===== src/rtl/bus_xfer_pkg.sv =====
// Shared types and helpers for the bus transfer sequencer: FSM states,
// the queued request record and the index-to-one-hot decoder.
package bus_xfer_pkg;

    localparam int MAX_REGS  = 64;
    localparam int MAX_IDX_W = 6;

    typedef enum logic [1:0] {
        IDLE  = 2'd0,
        DRIVE = 2'd1,
        LATCH = 2'd2,
        GAP   = 2'd3
    } xfer_state_t;

    typedef struct packed {
        logic [MAX_IDX_W-1:0] src;
        logic [MAX_IDX_W-1:0] dst;
    } xfer_req_t;

    // Out-of-range indices decode to all zeros so a bad index can never open a tristate.
    function automatic logic [MAX_REGS-1:0] onehot(
        input logic [MAX_IDX_W-1:0] idx,
        input logic [MAX_IDX_W:0]   num_regs
    );
        onehot = '0;
        if ({1'b0, idx} < num_regs) begin
            onehot[idx] = 1'b1;
        end
    endfunction

endpackage


===== src/rtl/bus_xfer_sequencer_if.sv =====
// Request/enable bundle between a transfer requester (master) and the
// sequencer that drives the shared datapath bus (slave).
interface bus_xfer_sequencer_if #(
    parameter int NUM_REGS = 16
);
    localparam int IDX_W = $clog2(NUM_REGS);

    logic                flush;
    logic                req_valid;
    logic                req_ready;
    logic [IDX_W-1:0]    req_src;
    logic [IDX_W-1:0]    req_dst;
    logic [NUM_REGS-1:0] rout;
    logic [NUM_REGS-1:0] ren;
    logic                busy;
    logic                done;
    logic                err;

    modport master (
        output flush, req_valid, req_src, req_dst,
        input  req_ready, rout, ren, busy, done, err
    );

    modport slave (
        input  flush, req_valid, req_src, req_dst,
        output req_ready, rout, ren, busy, done, err
    );

endinterface


===== src/rtl/xfer_req_fifo.sv =====
// Small synchronous request queue with flush; pointers carry one extra
// wrap bit so full and empty come straight from a pointer compare.
module xfer_req_fifo #(
    parameter int WIDTH = 8,
    parameter int DEPTH = 4
) (
    input  logic             clk,
    input  logic             resetn,
    input  logic             flush,
    input  logic             push,
    input  logic             pop,
    input  logic [WIDTH-1:0] wdata,
    output logic [WIDTH-1:0] rdata,
    output logic             full,
    output logic             empty
);
    localparam int AW = $clog2(DEPTH);

    logic [WIDTH-1:0] mem [DEPTH];
    logic [AW:0]      wr_ptr;
    logic [AW:0]      rd_ptr;
    logic             do_push;
    logic             do_pop;

    assign do_push = push && !full && !flush;
    assign do_pop  = pop && !empty && !flush;

    always_ff @(posedge clk or negedge resetn) begin
        if (!resetn) begin
            wr_ptr <= '0;
            rd_ptr <= '0;
        end else if (flush) begin
            wr_ptr <= '0;
            rd_ptr <= '0;
        end else begin
            if (do_push) begin
                wr_ptr <= wr_ptr + 1'b1;
            end
            if (do_pop) begin
                rd_ptr <= rd_ptr + 1'b1;
            end
        end
    end

    always_ff @(posedge clk) begin
        if (do_push) begin
            mem[wr_ptr[AW-1:0]] <= wdata;
        end
    end

    assign rdata = mem[rd_ptr[AW-1:0]];
    assign empty = (wr_ptr == rd_ptr);
    assign full  = (wr_ptr[AW] != rd_ptr[AW]) && (wr_ptr[AW-1:0] == rd_ptr[AW-1:0]);

endmodule


===== src/rtl/bus_xfer_sequencer.sv =====
// Queues register-to-register transfers and plays each one onto the shared
// bus as registered one-hot enables: source open, destination load, then a quiet gap.
module bus_xfer_sequencer
    import bus_xfer_pkg::*;
#(
    parameter int NUM_REGS   = 16,
    parameter int FIFO_DEPTH = 4,
    parameter int GAP_CYCLES = 1
) (
    input  logic                 clk,
    input  logic                 resetn,
    bus_xfer_sequencer_if.slave  bus
);
    localparam int                   IDX_W    = $clog2(NUM_REGS);
    localparam logic [MAX_IDX_W:0]   NREGS    = NUM_REGS[MAX_IDX_W:0];
    localparam logic [1:0]           GAP_LOAD = 2'(GAP_CYCLES - 1);

    xfer_state_t          state;
    logic [1:0]           gap_cnt;
    logic [MAX_IDX_W-1:0] cur_dst;
    logic [NUM_REGS-1:0]  rout_q;
    logic [NUM_REGS-1:0]  ren_q;
    logic                 done_q;
    logic                 err_q;

    logic                 fifo_push;
    logic                 fifo_pop;
    logic                 fifo_full;
    logic                 fifo_empty;
    logic [2*IDX_W-1:0]   fifo_wdata;
    logic [2*IDX_W-1:0]   fifo_rdata;
    xfer_req_t            head_req;
    logic                 head_ok;

    assign fifo_wdata = {bus.req_src, bus.req_dst};
    assign fifo_push  = bus.req_valid && !fifo_full && !bus.flush;
    assign fifo_pop   = (state == IDLE) && !fifo_empty && !bus.flush;

    xfer_req_fifo #(
        .WIDTH (2*IDX_W),
        .DEPTH (FIFO_DEPTH)
    ) u_fifo (
        .clk    (clk),
        .resetn (resetn),
        .flush  (bus.flush),
        .push   (fifo_push),
        .pop    (fifo_pop),
        .wdata  (fifo_wdata),
        .rdata  (fifo_rdata),
        .full   (fifo_full),
        .empty  (fifo_empty)
    );

    // Indices are IDX_W wide, so a non power-of-two register count leaves encodings that must be rejected.
    always_comb begin
        head_req.src = MAX_IDX_W'(fifo_rdata[2*IDX_W-1:IDX_W]);
        head_req.dst = MAX_IDX_W'(fifo_rdata[IDX_W-1:0]);
        head_ok      = ({1'b0, head_req.src} < NREGS) && ({1'b0, head_req.dst} < NREGS);
    end

    always_ff @(posedge clk or negedge resetn) begin
        if (!resetn) begin
            state   <= IDLE;
            gap_cnt <= '0;
            cur_dst <= '0;
            rout_q  <= '0;
            ren_q   <= '0;
            done_q  <= 1'b0;
            err_q   <= 1'b0;
        end else begin
            done_q <= 1'b0;
            err_q  <= 1'b0;
            if (bus.flush) begin
                state   <= IDLE;
                gap_cnt <= '0;
                rout_q  <= '0;
                ren_q   <= '0;
            end else begin
                case (state)
                    IDLE: begin
                        if (!fifo_empty) begin
                            if (head_ok) begin
                                state   <= DRIVE;
                                cur_dst <= head_req.dst;
                                rout_q  <= NUM_REGS'(onehot(head_req.src, NREGS));
                            end else begin
                                err_q <= 1'b1;
                            end
                        end
                    end
                    DRIVE: begin
                        state  <= LATCH;
                        ren_q  <= NUM_REGS'(onehot(cur_dst, NREGS));
                        done_q <= 1'b1;
                    end
                    LATCH: begin
                        rout_q <= '0;
                        ren_q  <= '0;
                        if (GAP_CYCLES == 0) begin
                            state <= IDLE;
                        end else begin
                            state   <= GAP;
                            gap_cnt <= GAP_LOAD;
                        end
                    end
                    GAP: begin
                        if (gap_cnt == 2'd0) begin
                            state <= IDLE;
                        end else begin
                            gap_cnt <= gap_cnt - 1'b1;
                        end
                    end
                    default: begin
                        state <= IDLE;
                    end
                endcase
            end
        end
    end

    assign bus.rout      = rout_q;
    assign bus.ren       = ren_q;
    assign bus.done      = done_q;
    assign bus.err       = err_q;
    assign bus.busy      = (state != IDLE) || !fifo_empty;
    assign bus.req_ready = !fifo_full;

endmodule


===== src/flat_wrapper.sv =====
// flat-port wrapper written by rule: the top's interface ports become plain ports
module bus_xfer_sequencer_flat import bus_xfer_pkg::*;
#(
    parameter int NUM_REGS   = 16,
    parameter int FIFO_DEPTH = 4,
    parameter int GAP_CYCLES = 1
)
  (clk, resetn, bus_flush, bus_req_valid, bus_req_src, bus_req_dst, bus_req_ready, bus_rout, bus_ren, bus_busy, bus_done, bus_err);
  bus_xfer_sequencer_if #(.NUM_REGS(NUM_REGS)) bus_i ();
  input  logic clk;
  input  logic resetn;
  input wire logic [$bits(bus_i.flush)-1:0] bus_flush;
  input wire logic [$bits(bus_i.req_valid)-1:0] bus_req_valid;
  input wire logic [$bits(bus_i.req_src)-1:0] bus_req_src;
  input wire logic [$bits(bus_i.req_dst)-1:0] bus_req_dst;
  output wire logic [$bits(bus_i.req_ready)-1:0] bus_req_ready;
  output wire logic [$bits(bus_i.rout)-1:0] bus_rout;
  output wire logic [$bits(bus_i.ren)-1:0] bus_ren;
  output wire logic [$bits(bus_i.busy)-1:0] bus_busy;
  output wire logic [$bits(bus_i.done)-1:0] bus_done;
  output wire logic [$bits(bus_i.err)-1:0] bus_err;
  assign bus_i.flush = bus_flush;
  assign bus_i.req_valid = bus_req_valid;
  assign bus_i.req_src = bus_req_src;
  assign bus_i.req_dst = bus_req_dst;
  assign bus_req_ready = bus_i.req_ready;
  assign bus_rout = bus_i.rout;
  assign bus_ren = bus_i.ren;
  assign bus_busy = bus_i.busy;
  assign bus_done = bus_i.done;
  assign bus_err = bus_i.err;
  bus_xfer_sequencer #(.NUM_REGS(NUM_REGS), .FIFO_DEPTH(FIFO_DEPTH), .GAP_CYCLES(GAP_CYCLES)) u_core (.clk(clk), .resetn(resetn), .bus(bus_i));
endmodule

===== config.mk =====
export PLATFORM = asap7
export DESIGN_NAME = bus_xfer_sequencer_flat
export DESIGN_NICKNAME = d
export VERILOG_FILES = /design/src/rtl/bus_xfer_pkg.sv /design/src/rtl/bus_xfer_sequencer_if.sv /design/src/rtl/xfer_req_fifo.sv /design/src/rtl/bus_xfer_sequencer.sv /design/src/flat_wrapper.sv
export SDC_FILE = /design/constraint.sdc
export NUM_CORES = 1
export LEC_CHECK = 0
export BUFFER_PORTS_ARGS = -buffer_cell BUFx4_ASAP7_75t_R
export CAP_MARGIN = 20
export CORE_MARGIN = 1
export CORE_UTILIZATION = 49
export CORNER = WC
export CTS_CLUSTER_DIAMETER = 40
export DETAILED_ROUTE_END_ITERATION = 8
export PLACE_DENSITY = 0.79
export SLEW_MARGIN = 10
export SYNTH_ARGS = -nofsm -noshare
export SYNTH_HDL_FRONTEND = slang
export SYNTH_HIERARCHICAL = 1
export SYNTH_MINIMUM_KEEP_SIZE = 0
export SYNTH_SLANG_ARGS = --single-unit

===== constraint.sdc =====
# times in ps, capacitances in fF
create_clock -name clk -period 690 [get_ports clk]
set_input_delay 138 -clock clk [delete_from_list [all_inputs] [get_ports clk]]
set_output_delay 138 -clock clk [all_outputs]
set_load 0.5 [all_outputs]

==> Word-level counts from Yosys, hierarchy flattened <==
Memory sizes are Yosys's and may differ from the RTL's.
Cells that the tools add are included.
{ "op_classes": {"add_sub_neg": 3, "magnitude_cmp": 6, "n_eq_ne": 9, "muxes": 26, "n_bitwise": 2, "n_reduce_logical": 27} }
{ "ops": {"columns": ["cell", "n"], "rows": [
  ["two-way mux 16 bit", 5],
  ["one-hot mux 16 bit (2 select lines)", 2],
  ["< comparator 4 x 7 -> 1 bit (second input constant)", 2],
  ["two-way mux 3 bit", 4],
  ["logical AND 1 bit", 11],
  ["< comparator 4 x 5 -> 1 bit (second input constant)", 2],
  ["two-way mux 2 bit", 5],
  ["nonzero test 3 bit", 3],
  ["demux 1 bit (select 4 bit)", 2],
  [">= comparator 4 x 1 -> 1 bit (second input constant)", 2],
  ["one-hot mux 2 bit (4 select lines)", 1],
  ["adder 3 x 1 -> 3 bit (second input constant)", 2],
  ["two-way mux 1 bit", 6],
  ["!= test 3 bit (second input constant)", 2],
  ["AND reduction 2 bit", 3],
  ["nonzero test 2 bit", 3],
  ["== test 2 bit (second input constant)", 2],
  ["zero test 2 bit", 2],
  ["one-hot mux 2 bit (2 select lines)", 1],
  ["== test 3 bit", 1],
  ["zero test 1 bit", 3],
  ["!= test 3 x 2 -> 1 bit (second input constant)", 1],
  ["AND reduction 3 bit", 1],
  ["== test 2 x 1 -> 1 bit (second input constant)", 1],
  ["other kinds (5)", 6]
]} }
{ "totals": {"ff_bits": 47, "mem_bits_rw": 32, "input_bits": 12, "out_inout_bits": 36, "wordCells": 82, "memories": 1} }
{ "mem_list": {"columns": ["memory", "words", "word_bits", "rd", "rd_ports_with_merged_regs", "write_ports", "line", "source"], "rows": [
  ["u_core.u_fifo.mem", 4, 8, 1, 0, 1, "xfer_req_fifo.sv:19", "logic [WIDTH-1:0] mem [DEPTH];"]
]} }

==> Longest topological paths before layout <==
Gate-level depths: netlist of the first run.
{ "depth": {"word_depth": 9, "depth_mapped": 12, "ltp_nobuf": 9} }

==> Modules after synthesis <==
Netlist of the first run, hierarchy kept.
{ "by_module_without_submodules": {"columns": ["mod", "instances", "cells_per_inst", "area_per_inst_um2", "seq_area_each_um2"], "rows": [
  ["bus_xfer_sequencer", 1, 215, 32.892, 15.542],
  ["xfer_req_fifo", 1, 225, 28.854, 11.606]
]} }

==> Least setup slack after synthesis of the first run <==
Ideal clock, no wire load.
{ "synth_path": {"kind": "reg-to-reg", "startpoint": "reg u_core.u_fifo.wr_ptr[2]", "endpoint": "mem u_core.u_fifo.mem[1][0]", "setup_time_ps": 28.7, "t_arrival_ps": 531.5, "t_required_ps": 661.3, "setup_slack_ps": 129.7, "stages_incl_launch_ff": 12, "n_path_buf": 2, "period_less_slack_ps": 560.3, "path_cell_list": "DFFASRHQNx1 -> XNOR2x2 -> OR3x2 -> INVx3 -> BUFx4f -> INVx1 -> AND3x1 -> INVx1 -> OR4x1 -> BUFx2 -> NOR2x1 -> OA21x2"} }
{ "synth_between": {"elab_chain_len": 9} }
{ "synth_lines": {"columns": ["item", "line", "source"], "rows": [
  ["start, declared", "xfer_req_fifo.sv:20", "logic [AW:0] wr_ptr;"],
  ["start signal, assigned", "xfer_req_fifo.sv:37", "wr_ptr <= wr_ptr + 1'b1;"],
  ["!= test 1 bit", "xfer_req_fifo.sv:53", "assign full = (wr_ptr[AW] != rd_ptr[AW]) && (wr_ptr[AW-1:0] == rd_ptr[AW-1:0]);"],
  ["logical AND 1 bit", "xfer_req_fifo.sv:53", null],
  ["net u_core.fifo_full", "bus_xfer_sequencer.sv:28", "logic fifo_full;"],
  ["zero test 1 bit", null, null],
  ["net bus_req_ready", "flat_wrapper.sv:16", "output wire logic [$bits(bus_i.req_ready)-1:0] bus_req_ready;"],
  ["logical AND 1 bit (2 in series)", "bus_xfer_sequencer.sv:36", "assign fifo_push = bus.req_valid && !fifo_full && !bus.flush;"],
  ["net u_core.fifo_push", "bus_xfer_sequencer.sv:26", "logic fifo_push;"],
  ["logical AND 1 bit (2 in series)", "xfer_req_fifo.sv:25", "assign do_push = push && !full && !flush;"],
  ["two-way mux 1 bit", "xfer_req_fifo.sv:46", "if (do_push) begin"],
  ["two-way mux 1 bit (not written as such)", "xfer_req_fifo.sv:47", "mem[wr_ptr[AW-1:0]] <= wdata;"],
  ["end, declared", "xfer_req_fifo.sv:19", null]
]} }
The timed path passes the listed nets, and every way through them passes these cells.

==> Worst setup path in the final report of the first run <==
{ "layout_path": {"startpoint": "reg u_core.u_fifo.wr_ptr[0]", "endpoint": "out bus_busy"} }
{ "layout_between": {"elab_chain_len": 3} }
{ "layout_lines": {"columns": ["item", "line", "source"], "rows": [
  ["== test 3 bit", "xfer_req_fifo.sv:52", "assign empty = (wr_ptr == rd_ptr);"],
  ["net u_core.fifo_empty", "bus_xfer_sequencer.sv:29", "logic fifo_empty;"],
  ["zero test 1 bit", "bus_xfer_sequencer.sv:125", "assign bus.busy = (state != IDLE) || !fifo_empty;"],
  ["logical OR 1 bit", "bus_xfer_sequencer.sv:125", null],
  ["end, declared", "flat_wrapper.sv:19", "output wire logic [$bits(bus_i.busy)-1:0] bus_busy;"]
]} }
The timed path passes the listed nets, and every way through them passes these cells.

==> results of run 1 <==
cell usage in the layout, fill, tap and decap left out, types with 4 or more instances in the layout:
cell and n:
AND2x2 9, AND3x1 14, AND5x1 8, AO21x1 23
AO21x2 8, AO31x2 16, BUFx2 8, BUFx4 55
DFFASRHQNx1 47, DFFHQNx1 32, INVx1 78, INVx4 4
NAND2x1 24, NOR2x1 15, OA211x2 28, OA21x2 20
OAI22x1 24, OR3x1 24, OR4x1 9, TIEHIx1 47
XNOR2x2 4
power by group through the flow:
stage / registers [µW] / clock network (µW) / logic (µW)
after global routing: 121 / 69.5 / 79.7
final: 120 / 65.7 / 75.6
after detailed placement: 123 / 0 / 75.3
after floorplan: 121 / 0 / 67.0
after CTS: 120 / 65.8 / 75.5
after global placement: 123 / 0 / 74.4
sequential cells by signal, indices dropped and copies added (netlist names):
signal,count
u_core/u_fifo/mem,32
u_core/gap_cnt,2
u_core/state,2
u_core/bus.rout,16
u_core/u_fifo/wr_ptr,3
u_core/bus.ren,16
u_core/u_fifo/rd_ptr,3
u_core/cur_dst,4
u_core/bus.done,1
cell usage after synthesis, types with 2 or more instances:
library cell | n | area share
AO31x2 | 16 | 0.060
AND2x2 | 9 | 0.013
DFFHQNx1 | 32 | 0.15
INVx1 | 78 | 0.055
AO21x1 | 23 | 0.033
XOR2x1 | 2 | 0.0057
BUFx6f | 6 | 0.014
NOR2x1 | 15 | 0.021
BUFx3 | 5 | 0.0071
AND4x1 | 2 | 0.0033
BUFx4f | 2 | 0.0038
TIEHIx1 | 2 | 0.0014
OR5x1 | 2 | 0.0038
OA21x2 | 20 | 0.033
AND3x1 | 14 | 0.020
XNOR2x2 | 4 | 0.010
OR4x1 | 9 | 0.015
BUFx2 | 21 | 0.025
AO21x2 | 8 | 0.013
OR3x1 | 24 | 0.034
DFFASRHQNx1 | 47 | 0.29
OA211x2 | 28 | 0.053
OAI22x1 | 24 | 0.057
OR2x2 | 3 | 0.0043
AND5x1 | 8 | 0.015
NAND2x1 | 24 | 0.034
final cells by class:
type	count	share of cell area
clock buffer	10	0.0161
clock inverter	6	0.00753
inverter	80	0.0508
multi-input combinational	243	0.396
sequential	79	0.390
tap	82	0.0343
tie	48	0.0301
timing repair buffer	54	0.0757
per-stage QoR:
step	setup WS, ps	instances	utilization	instance area [µm²]	hold slack [ps]
6_report	59.7	602	0.563	69.7	68.1
5_1_grt	36.9	602	0.563	69.7	63.0
4_1_cts	57.7	602	0.563	69.7	71.2
3_5_place_dp	111	586	0.550	68.0	80.7
3_3_place_gp	125	586	0.550	68.0	80.0
2_1_floorplan	130	485	-	63.7	78.2
worst max-delay path, cell delays in order (launching register included):
cell	delay, ps
DFFASRHQNx1	107
BUFx2	65
XNOR2x2	54
AND3x1	69
AND3x1	49
INVx1	14
BUFx4	38
cell families (layout without fill, tap and decap cells):
group | count (synthesis) | count (layout) | share of synthesized area
AOI/OAI and AO/OA | 123 | 123 | 0.259
xor gates and xnor gates | 7 | 7 | 0.0187
buffers and inverters | 115 | 150 | 0.111
DFF | 79 | 79 | 0.440
other | 3 | 48 | 0.00213
and+or+nand+nor | 113 | 113 | 0.170
final timing paths:
kind | startpoint | endpoint | slack (ps) | depth (start not counted)
worst max-delay path | u_core/u_fifo/wr_ptr[0]$_DFFE_PN0P_ | bus_busy | 60 | 6
worst min-delay path | resetn | u_core/bus.ren[13]$_DFFE_PN0P_ | 68 | 1
worst max register to register | u_core/u_fifo/wr_ptr[2]$_DFFE_PN0P_ | u_core/u_fifo/mem[1][4]$_DFFE_PP_ | 99 | 9
worst min register to register | u_core/u_fifo/mem[2][2]$_DFFE_PP_ | u_core/u_fifo/mem[2][2]$_DFFE_PP_ | 81 | 1
max in group asynchronous | resetn | u_core/bus.rout[3]$_DFFE_PN0P_ | 570 | 1
min in group clk | u_core/u_fifo/mem[2][2]$_DFFE_PP_ | u_core/u_fifo/mem[2][2]$_DFFE_PP_ | 81 | 1
per-layer routing:
metal	up-vias	wire, µm	GRT usage
M7	-	0	0
M2	2284	432	0.188
M6	0	0	0
M4	24	100	0.0243
M3	251	534	0.149
M1	1588	-	-
M5	0	16	0.0154
==> results_dict.tcl, run 1 <==
set metrics [dict create \
    status "completed" \
    dp_hpwl_um 802 \
    synthDistinctLibCells 38 \
    synth_area_per_cell_um2 0.140 \
    postCtsSetupBuffers 0 \
    grt_pass1_wl_um 1760 \
    diodes 0 \
    p_leak_uw 0.813 \
    arrival_ps 492 \
    crit_required_ps 552 \
    maxSlewViolCount 0 \
    clock_skew_ps 6.44 \
    yosys_warnings 34 \
    fill_cells 625 \
    power_switching_uw 90.6 \
    die_area_um2 175 \
    rows 41 \
    ys_seq_area_frac 0.440 \
    pwr-share-comb 0.289 \
    synth_area_um2 61.7 \
    p_clk_frac 0.252 \
    seq_area_um2 27.1 \
    cts.clk_slew.worst_paths_ps 38 \
    root_buffer "BUFx4" \
    period_needed_ps 630 \
    cts_resized 0 \
    num_vias 4147 \
    gp_congestion 0.531 \
    cts_sinks 79 \
    htree_num_levels 3 \
    ir_drop_v 0.00213 \
    dr.first_iter.drc_count 138 \
    p_per_area_mw_per_mm2 3750 \
    wl_per_cell_um 1.80 \
    tightest_slew_ps 235 \
    setup_viol 0 \
    die_h_um 13.2 \
    grt_overflow 0 \
    fin_nets 527 \
    cts-hold-fix-buffers 0 \
    remaining_drc_errors 0 \
    cts_tree "built" \
    cts_max_path_buffers 2 \
    internal_power_uw 170 \
    setup_tns_ps 0 \
    initial_core_util 0.499 \
    p_sw_frac 0.347 \
    clock_latency_ps 93 \
    core_um2 124 \
    synth.ff_latch_count 79 \
    syn_inst 440 \
    grt_usage 0.0763 \
    firstDrtPassIters 4 \
    crit_type "flip-flop to output port" \
    cts_buffers 9 \
    hold_violations 0 \
    drive_above_1_share 0.317 \
    grt_pass1_vias 3681 \
    ant_nets 0 \
    multiInputGateArea_um2 27.6 \
    drv_cap 0 \
    crit_fanout 15 \
    finalPower_uw 261 \
    area_growth_pct 12.9 \
    port_buffers 46 \
    ys_async_sr_fraction 0.595 \
    worstHoldPathType "primary input to async pin" \
    seqPwrFrac 0.459 \
    period_share 0.913 \
    drt-total-wl_um 1080 \
    io_pins 48 \
    die-width_um 13.2 \
    synthFlopType "DFFASRHQNx1" \
    grt_max_degree 48 \
    viasPerCell 6.89 \
    fmax_ghz 1.59 \
    maxSlewHeadroom 0.266 \
    rsz0062_at_grt "false" \
    start_kind "flip-flop" \
    worstSetupEndpointType "output port" \
]
Power figures use the tool's default switching activity.
==> run 2: changes to the inputs <==
--- a/config.mk
+++ b/config.mk
@@ -12,6 +12,8 @@
 export CORNER = WC
 export CTS_CLUSTER_DIAMETER = 40
 export DETAILED_ROUTE_END_ITERATION = 8
+export GPL_ROUTABILITY_DRIVEN = 0
+export GPL_TIMING_DRIVEN = 0
 export PLACE_DENSITY = 0.79
 export SLEW_MARGIN = 10
 export SYNTH_ARGS = -nofsm -noshare
==> run 2 against run 1 <==
  * Flip-flop and latch count is the same
  * Clock skew increased by 1.4 ps
  * Critical path depth increased by 1
  * Total power increased by 6.1%
  * Register-to-register slack worse by 32 ps
  * Sequential share of layout area is 1.6 points lower
  * Maximum frequency is 3.9% lower
  * Via count grew 1.1%
  * Critical path type unchanged
  * Critical endpoint unchanged
==> results_dict.tcl, run 2 (synthesis results as in run 1) <==
set metrics [dict create \
    diodes 0 \
    finalPower_uw 277 \
    grt_pass1_vias 3756 \
    rows 41 \
    initial_core_util 0.499 \
    viasPerCell 6.66 \
    critical-path-top-cell-by-count "AND3x1" \
    ant_nets 0 \
    postCtsSetupBuffers 0 \
    clock_skew_ps 7.83 \
    cts_resized 0 \
    port_buffers 46 \
    cp_num_buf_inv 4 \
    cts_sinks 79 \
    arrival_ps 518 \
    fmax_ghz 1.53 \
    p_per_area_mw_per_mm2 3810 \
    grt_pass1_wl_um 1780 \
    maxSlewViolCount 0 \
    cts_max_path_buffers 2 \
    grt_usage 0.0771 \
    final_cell_mix "INVx1 (78), BUFx4 (55), DFFASRHQNx1 (47), TIEHIx1 (47), DFFHQNx1 (32)" \
    remaining_drc_errors 0 \
    setup_tns_ps 0 \
    cts_tree "built" \
    hold_ws_ps 68.8 \
    r2r_cells 11 \
    htree_num_levels 3 \
    die_h_um 13.2 \
    cts_buffers 9 \
    crit_slowest_cell "DFFASRHQNx1" \
    num_vias 4192 \
    period_share 0.950 \
    p_leak_uw 0.888 \
    max_stage_delay_ps 97 \
    path_cells "BUFx6f -> BUFx2 -> XNOR2x2 -> AND3x1 -> AND3x1 -> INVx1 -> BUFx4" \
    cts-hold-fix-buffers 0 \
    maxSlewHeadroom 0.481 \
    grt_max_degree 48 \
    layout_commonest_cell "INVx1" \
    core_um2 124 \
    preCtsSetupSlack_ps 79.9 \
    dr.first_iter.drc_count 121 \
    crit_type "flip-flop to output port" \
    setup_viol 0 \
    wl_m4_um 87 \
    final_cells 629 \
    rsz0062_at_grt "false" \
    path_depth 7 \
    hold_violations 0 \
    setup_slack_ps 34.3 \
    io_pins 48 \
    grt_overflow 0 \
    wl_m3_um 521 \
    die-width_um 13.2 \
    area_growth_pct 17.9 \
    dp_hpwl_um 837 \
    dp.cells 613 \
    cts.clk_slew.worst_paths_ps 38 \
    die_area_um2 175 \
    drt-total-wl_um 1070 \
    fin_nets 554 \
    ir_drop_v 0.00191 \
    tightest_slew_ps 166 \
    worstSetupEndpointType "output port" \
    wl_m2_um 435 \
    clock_latency_ps 94 \
    drive_above_1_share 0.351 \
    wl_per_cell_um 1.69 \
    firstDrtPassIters 3 \
    largest_reg_flops 32 \
    start_kind "flip-flop" \
    root_buffer "BUFx4" \
    crit_fanout 10 \
    crit_required_ps 552 \
    status "completed" \
    period_needed_ps 656 \
    worstHoldPathType "primary input to async pin" \
    fill_cells 611 \
    drv_cap 0 \
    crit_family "buffers and inverters" \
]
run 2: cell count changes in the layout (fill, tap and decap cells not counted), moves of 3 or more:
| cell | delta |
|---|---|
| BUFx2 | +15 |
| BUFx3 | +5 |
| BUFx4f | +3 |
| BUFx6f | +6 |
| INVx4 | -4 |
run 2: report_power, final:
| part | switching (µW) | internal (µW) | total [µW] | leakage, µW |
|---|---|---|---|---|
| registers | 11.8 | 108 | 120 | 0.185 |
| logic | 41.2 | 40.1 | 82.0 | 0.669 |
| clock network | 35.8 | 39.6 | 75.4 | 0.0349 |
| total | 88.9 | 187 | 277 | 0.888 |
run 2: path summary, 6_finish.rpt:
check,to,slack (ps),start
setup / recovery,bus_busy,34,u_core/u_fifo/rd_ptr[1]$_DFFE_PN0P_
hold / removal,u_core/bus.ren[13]$_DFFE_PN0P_,69,resetn
setup reg to reg,u_core/u_fifo/mem[1][5]$_DFFE_PP_,67,u_core/u_fifo/rd_ptr[2]$_DFFE_PN0P_
hold reg to reg,u_core/bus.ren[9]$_DFFE_PN0P_,82,u_core/bus.ren[9]$_DFFE_PN0P_
max in group asynchronous,u_core/u_fifo/wr_ptr[1]$_DFFE_PN0P_,570,resetn
min in group clk,u_core/bus.ren[9]$_DFFE_PN0P_,82,u_core/bus.ren[9]$_DFFE_PN0P_
run 2: layout make-up:
cell class,instances,area (µm²),share of cell area
Inverter,80,3.54,0.0487
Timing Repair Buffer,46,4.69,0.0645
Clock buffer,14,1.82,0.0250
Tap cell,82,2.39,0.0329
Clock inverter,2,0.146,0.00200
Sequential cell,79,27.1,0.373
Multi-Input combinational cell,243,27.6,0.379
Buffer,35,3.34,0.0459
Tie cell,48,2.10,0.0289
run 2: routing by layer:
| metal | vias to the layer above | track usage | share of wire |
|---|---|---|---|
| M1 | 1642 | - | - |
| M2 | 2313 | 0.187 | 0.41 |
| M3 | 210 | 0.148 | 0.49 |
| M4 | 27 | 0.0227 | 0.082 |
| M5 | 0 | 0.0231 | 0.019 |
| M6 | 0 | 0 | 0 |
| M7 | - | 0 | 0 |
run 2: metrics by stage:
stage          cell area [µm²]  utilization
2_1_floorplan             63.7            -
3_3_place_gp              70.8        0.572
3_5_place_dp              70.8        0.572
4_1_cts                   72.8        0.588
5_1_grt                   72.8        0.588
6_report                  72.8        0.588
==> run 3: changes to the inputs <==
--- a/config.mk
+++ b/config.mk
@@ -7,7 +7,7 @@
 export LEC_CHECK = 0
 export BUFFER_PORTS_ARGS = -buffer_cell BUFx4_ASAP7_75t_R
 export CAP_MARGIN = 20
-export CORE_MARGIN = 1
+export CORE_MARGIN = 2
 export CORE_UTILIZATION = 49
 export CORNER = WC
 export CTS_CLUSTER_DIAMETER = 40
==> run 3 against run 2 <==
  * Non-clock buffer count unchanged
  * Setup slack gained 0.075 ps
  * Via count shrank 0.45%
  * Flip-flop and latch count did not move
  * Combinational power about the same
  * Sequential share of layout area rose by 0.27 points
  * Critical path depth unchanged
  * Total power down 5.0%
  * First-iteration DRC count down 35%
  * Clock-buffer cell count is 5 lower
  * Maximum frequency hardly changed
  * Critical path type unchanged
  * Critical endpoint unchanged
  * Largest cell class unchanged
  * Highest routed layer unchanged
==> results_dict.tcl, run 3 (synthesis results as in run 1) <==
set metrics [dict create \
    status "completed" \
    start_kind "flip-flop" \
    cts-hold-fix-buffers 0 \
    period_needed_ps 656 \
    layout_commonest_cell "INVx1" \
    maxSlewHeadroom 0.460 \
    wl_m2_um 467 \
    path_cells "BUFx6f -> BUFx2 -> XNOR2x2 -> AND3x1 -> AND3x1 -> INVx1 -> BUFx4" \
    arrival_ps 518 \
    postCtsSetupBuffers 0 \
    port_buffers 46 \
    max_stage_delay_ps 98 \
    cts.clk_slew.worst_paths_ps 40 \
    cts_sinks 79 \
    dp.cells 611 \
    r2r_cells 11 \
    dp_hpwl_um 893 \
    core_um2 120 \
    pwr-share-comb 0.313 \
    seqPwrFrac 0.454 \
    fin_nets 554 \
    io_pins 48 \
    fmax_ghz 1.53 \
    worstSetupEndpointType "output port" \
    largest_reg_flops 32 \
    drive_above_1_share 0.351 \
    ant_nets 0 \
    cts_resized 0 \
    p_clk_frac 0.233 \
    power_switching_uw 92.3 \
    die_h_um 15.2 \
    drv_cap 0 \
    viasPerCell 6.66 \
    crit_family "buffers and inverters" \
    fill_cells 648 \
    num_vias 4173 \
    cts_tree "built" \
    initial_core_util 0.514 \
    grt_pass1_wl_um 1870 \
    grt_overflow 0 \
    firstDrtPassIters 3 \
    path_depth 7 \
    setup_viol 0 \
    cts_max_path_buffers 2 \
    tightest_slew_ps 173 \
    diodes 0 \
    final_cells 627 \
    crit_required_ps 552 \
    dr.first_iter.drc_count 79 \
    grt_pass1_vias 3830 \
    p_leak_uw 0.877 \
    hold_ws_ps 65.6 \
    ir_drop_v 0.00214 \
    rsz0062_at_grt "false" \
    crit_slowest_cell "DFFASRHQNx1" \
    hold_violations 0 \
    die_area_um2 232 \
    drt-total-wl_um 1130 \
    area_growth_pct 17.0 \
    crit_fanout 10 \
    wl_m3_um 550 \
    cts_buffers 9 \
    htree_num_levels 3 \
    wl_m4_um 98 \
    critical-path-top-cell-by-count "AND3x1" \
    grt_usage 0.0608 \
    remaining_drc_errors 0 \
    root_buffer "BUFx4" \
    crit_type "flip-flop to output port" \
    grt_max_degree 48 \
    p_per_area_mw_per_mm2 3640 \
    internal_power_uw 170 \
    clock_latency_ps 94 \
    p_sw_frac 0.351 \
    worstHoldPathType "primary input to async pin" \
    period_share 0.950 \
    cp_num_buf_inv 4 \
    die-width_um 15.2 \
    clock_skew_ps 7.52 \
    setup_tns_ps 0 \
    final_cell_mix "INVx1 (78), BUFx4 (55), DFFASRHQNx1 (47), TIEHIx1 (47), DFFHQNx1 (32)" \
    maxSlewViolCount 0 \
    rows 40 \
    wl_per_cell_um 1.81 \
]
## run 3: per-stage QoR
stage | cell area, µm² | utilization | setup WS (ps) | power, µW
after floorplan | 63.7 | - | 130 | 188
after global placement | 70.7 | 0.589 | 83.3 | 203
after detailed placement | 70.7 | 0.589 | 76.7 | 205
after CTS | 72.2 | 0.601 | 29.2 | 264
after global routing | 72.2 | 0.601 | 11.5 | 272
final | 72.2 | 0.601 | 34.4 | 263
## run 3: routing by layer
| layer | vias to the layer above | part of all wire | track usage |
|---|---|---|---|
| M7 | - | 0 | 0 |
| M6 | 0 | 0 | 0 |
| M5 | 0 | 0.013 | 0.0131 |
| M4 | 24 | 0.087 | 0.0236 |
| M3 | 202 | 0.49 | 0.121 |
| M2 | 2306 | 0.41 | 0.139 |
| M1 | 1641 | - | - |
## run 3: worst register-to-register path: stages (launching register included)
cell         delay, ps
DFFASRHQNx1        123
XNOR2x2             58
OR3x2               34
INVx3               20
BUFx4f              40
INVx1               22
AND3x1              47
INVx1               32
OR4x1               62
BUFx2               46
NOR2x1              59
OA21x2              53
## run 3: power by group through the flow
stage	logic, µW	registers (µW)	clock network, µW
5_1_grt	86.9	120	64.9
3_3_place_gp	80.5	122	0
4_1_cts	82.5	119	61.8
2_1_floorplan	67.0	121	0
3_5_place_dp	82.0	123	0
6_report	82.3	119	61.5
## run 3: path summary, 6_finish.rpt
kind                                                      from                                end  slack, ps
setup / recovery           u_core/u_fifo/rd_ptr[1]$_DFFE_PN0P_                           bus_busy         34
hold / removal                                          resetn     u_core/bus.ren[13]$_DFFE_PN0P_         66
setup reg to reg           u_core/u_fifo/rd_ptr[2]$_DFFE_PN0P_  u_core/u_fifo/mem[1][5]$_DFFE_PP_         75
max in group asynchronous                               resetn    u_core/bus.rout[12]$_DFFE_PN0P_        566
hold reg to reg                 u_core/bus.ren[12]$_DFFE_PN0P_     u_core/bus.ren[12]$_DFFE_PN0P_         81
min in group clk                u_core/bus.ren[12]$_DFFE_PN0P_     u_core/bus.ren[12]$_DFFE_PN0P_         81
## run 3: area by class of cell
type	instances	area (µm²)	area share
plain buffers	35	3.34	0.0462
clock buffers	9	0.919	0.0127
clock inverters	7	0.583	0.00807
inverters	80	3.54	0.0490
multi-input cells	243	27.6	0.382
flip-flops and latches	79	27.1	0.376
well taps	80	2.33	0.0323
tie cells	48	2.10	0.0291
repair buffers	46	4.69	0.0650
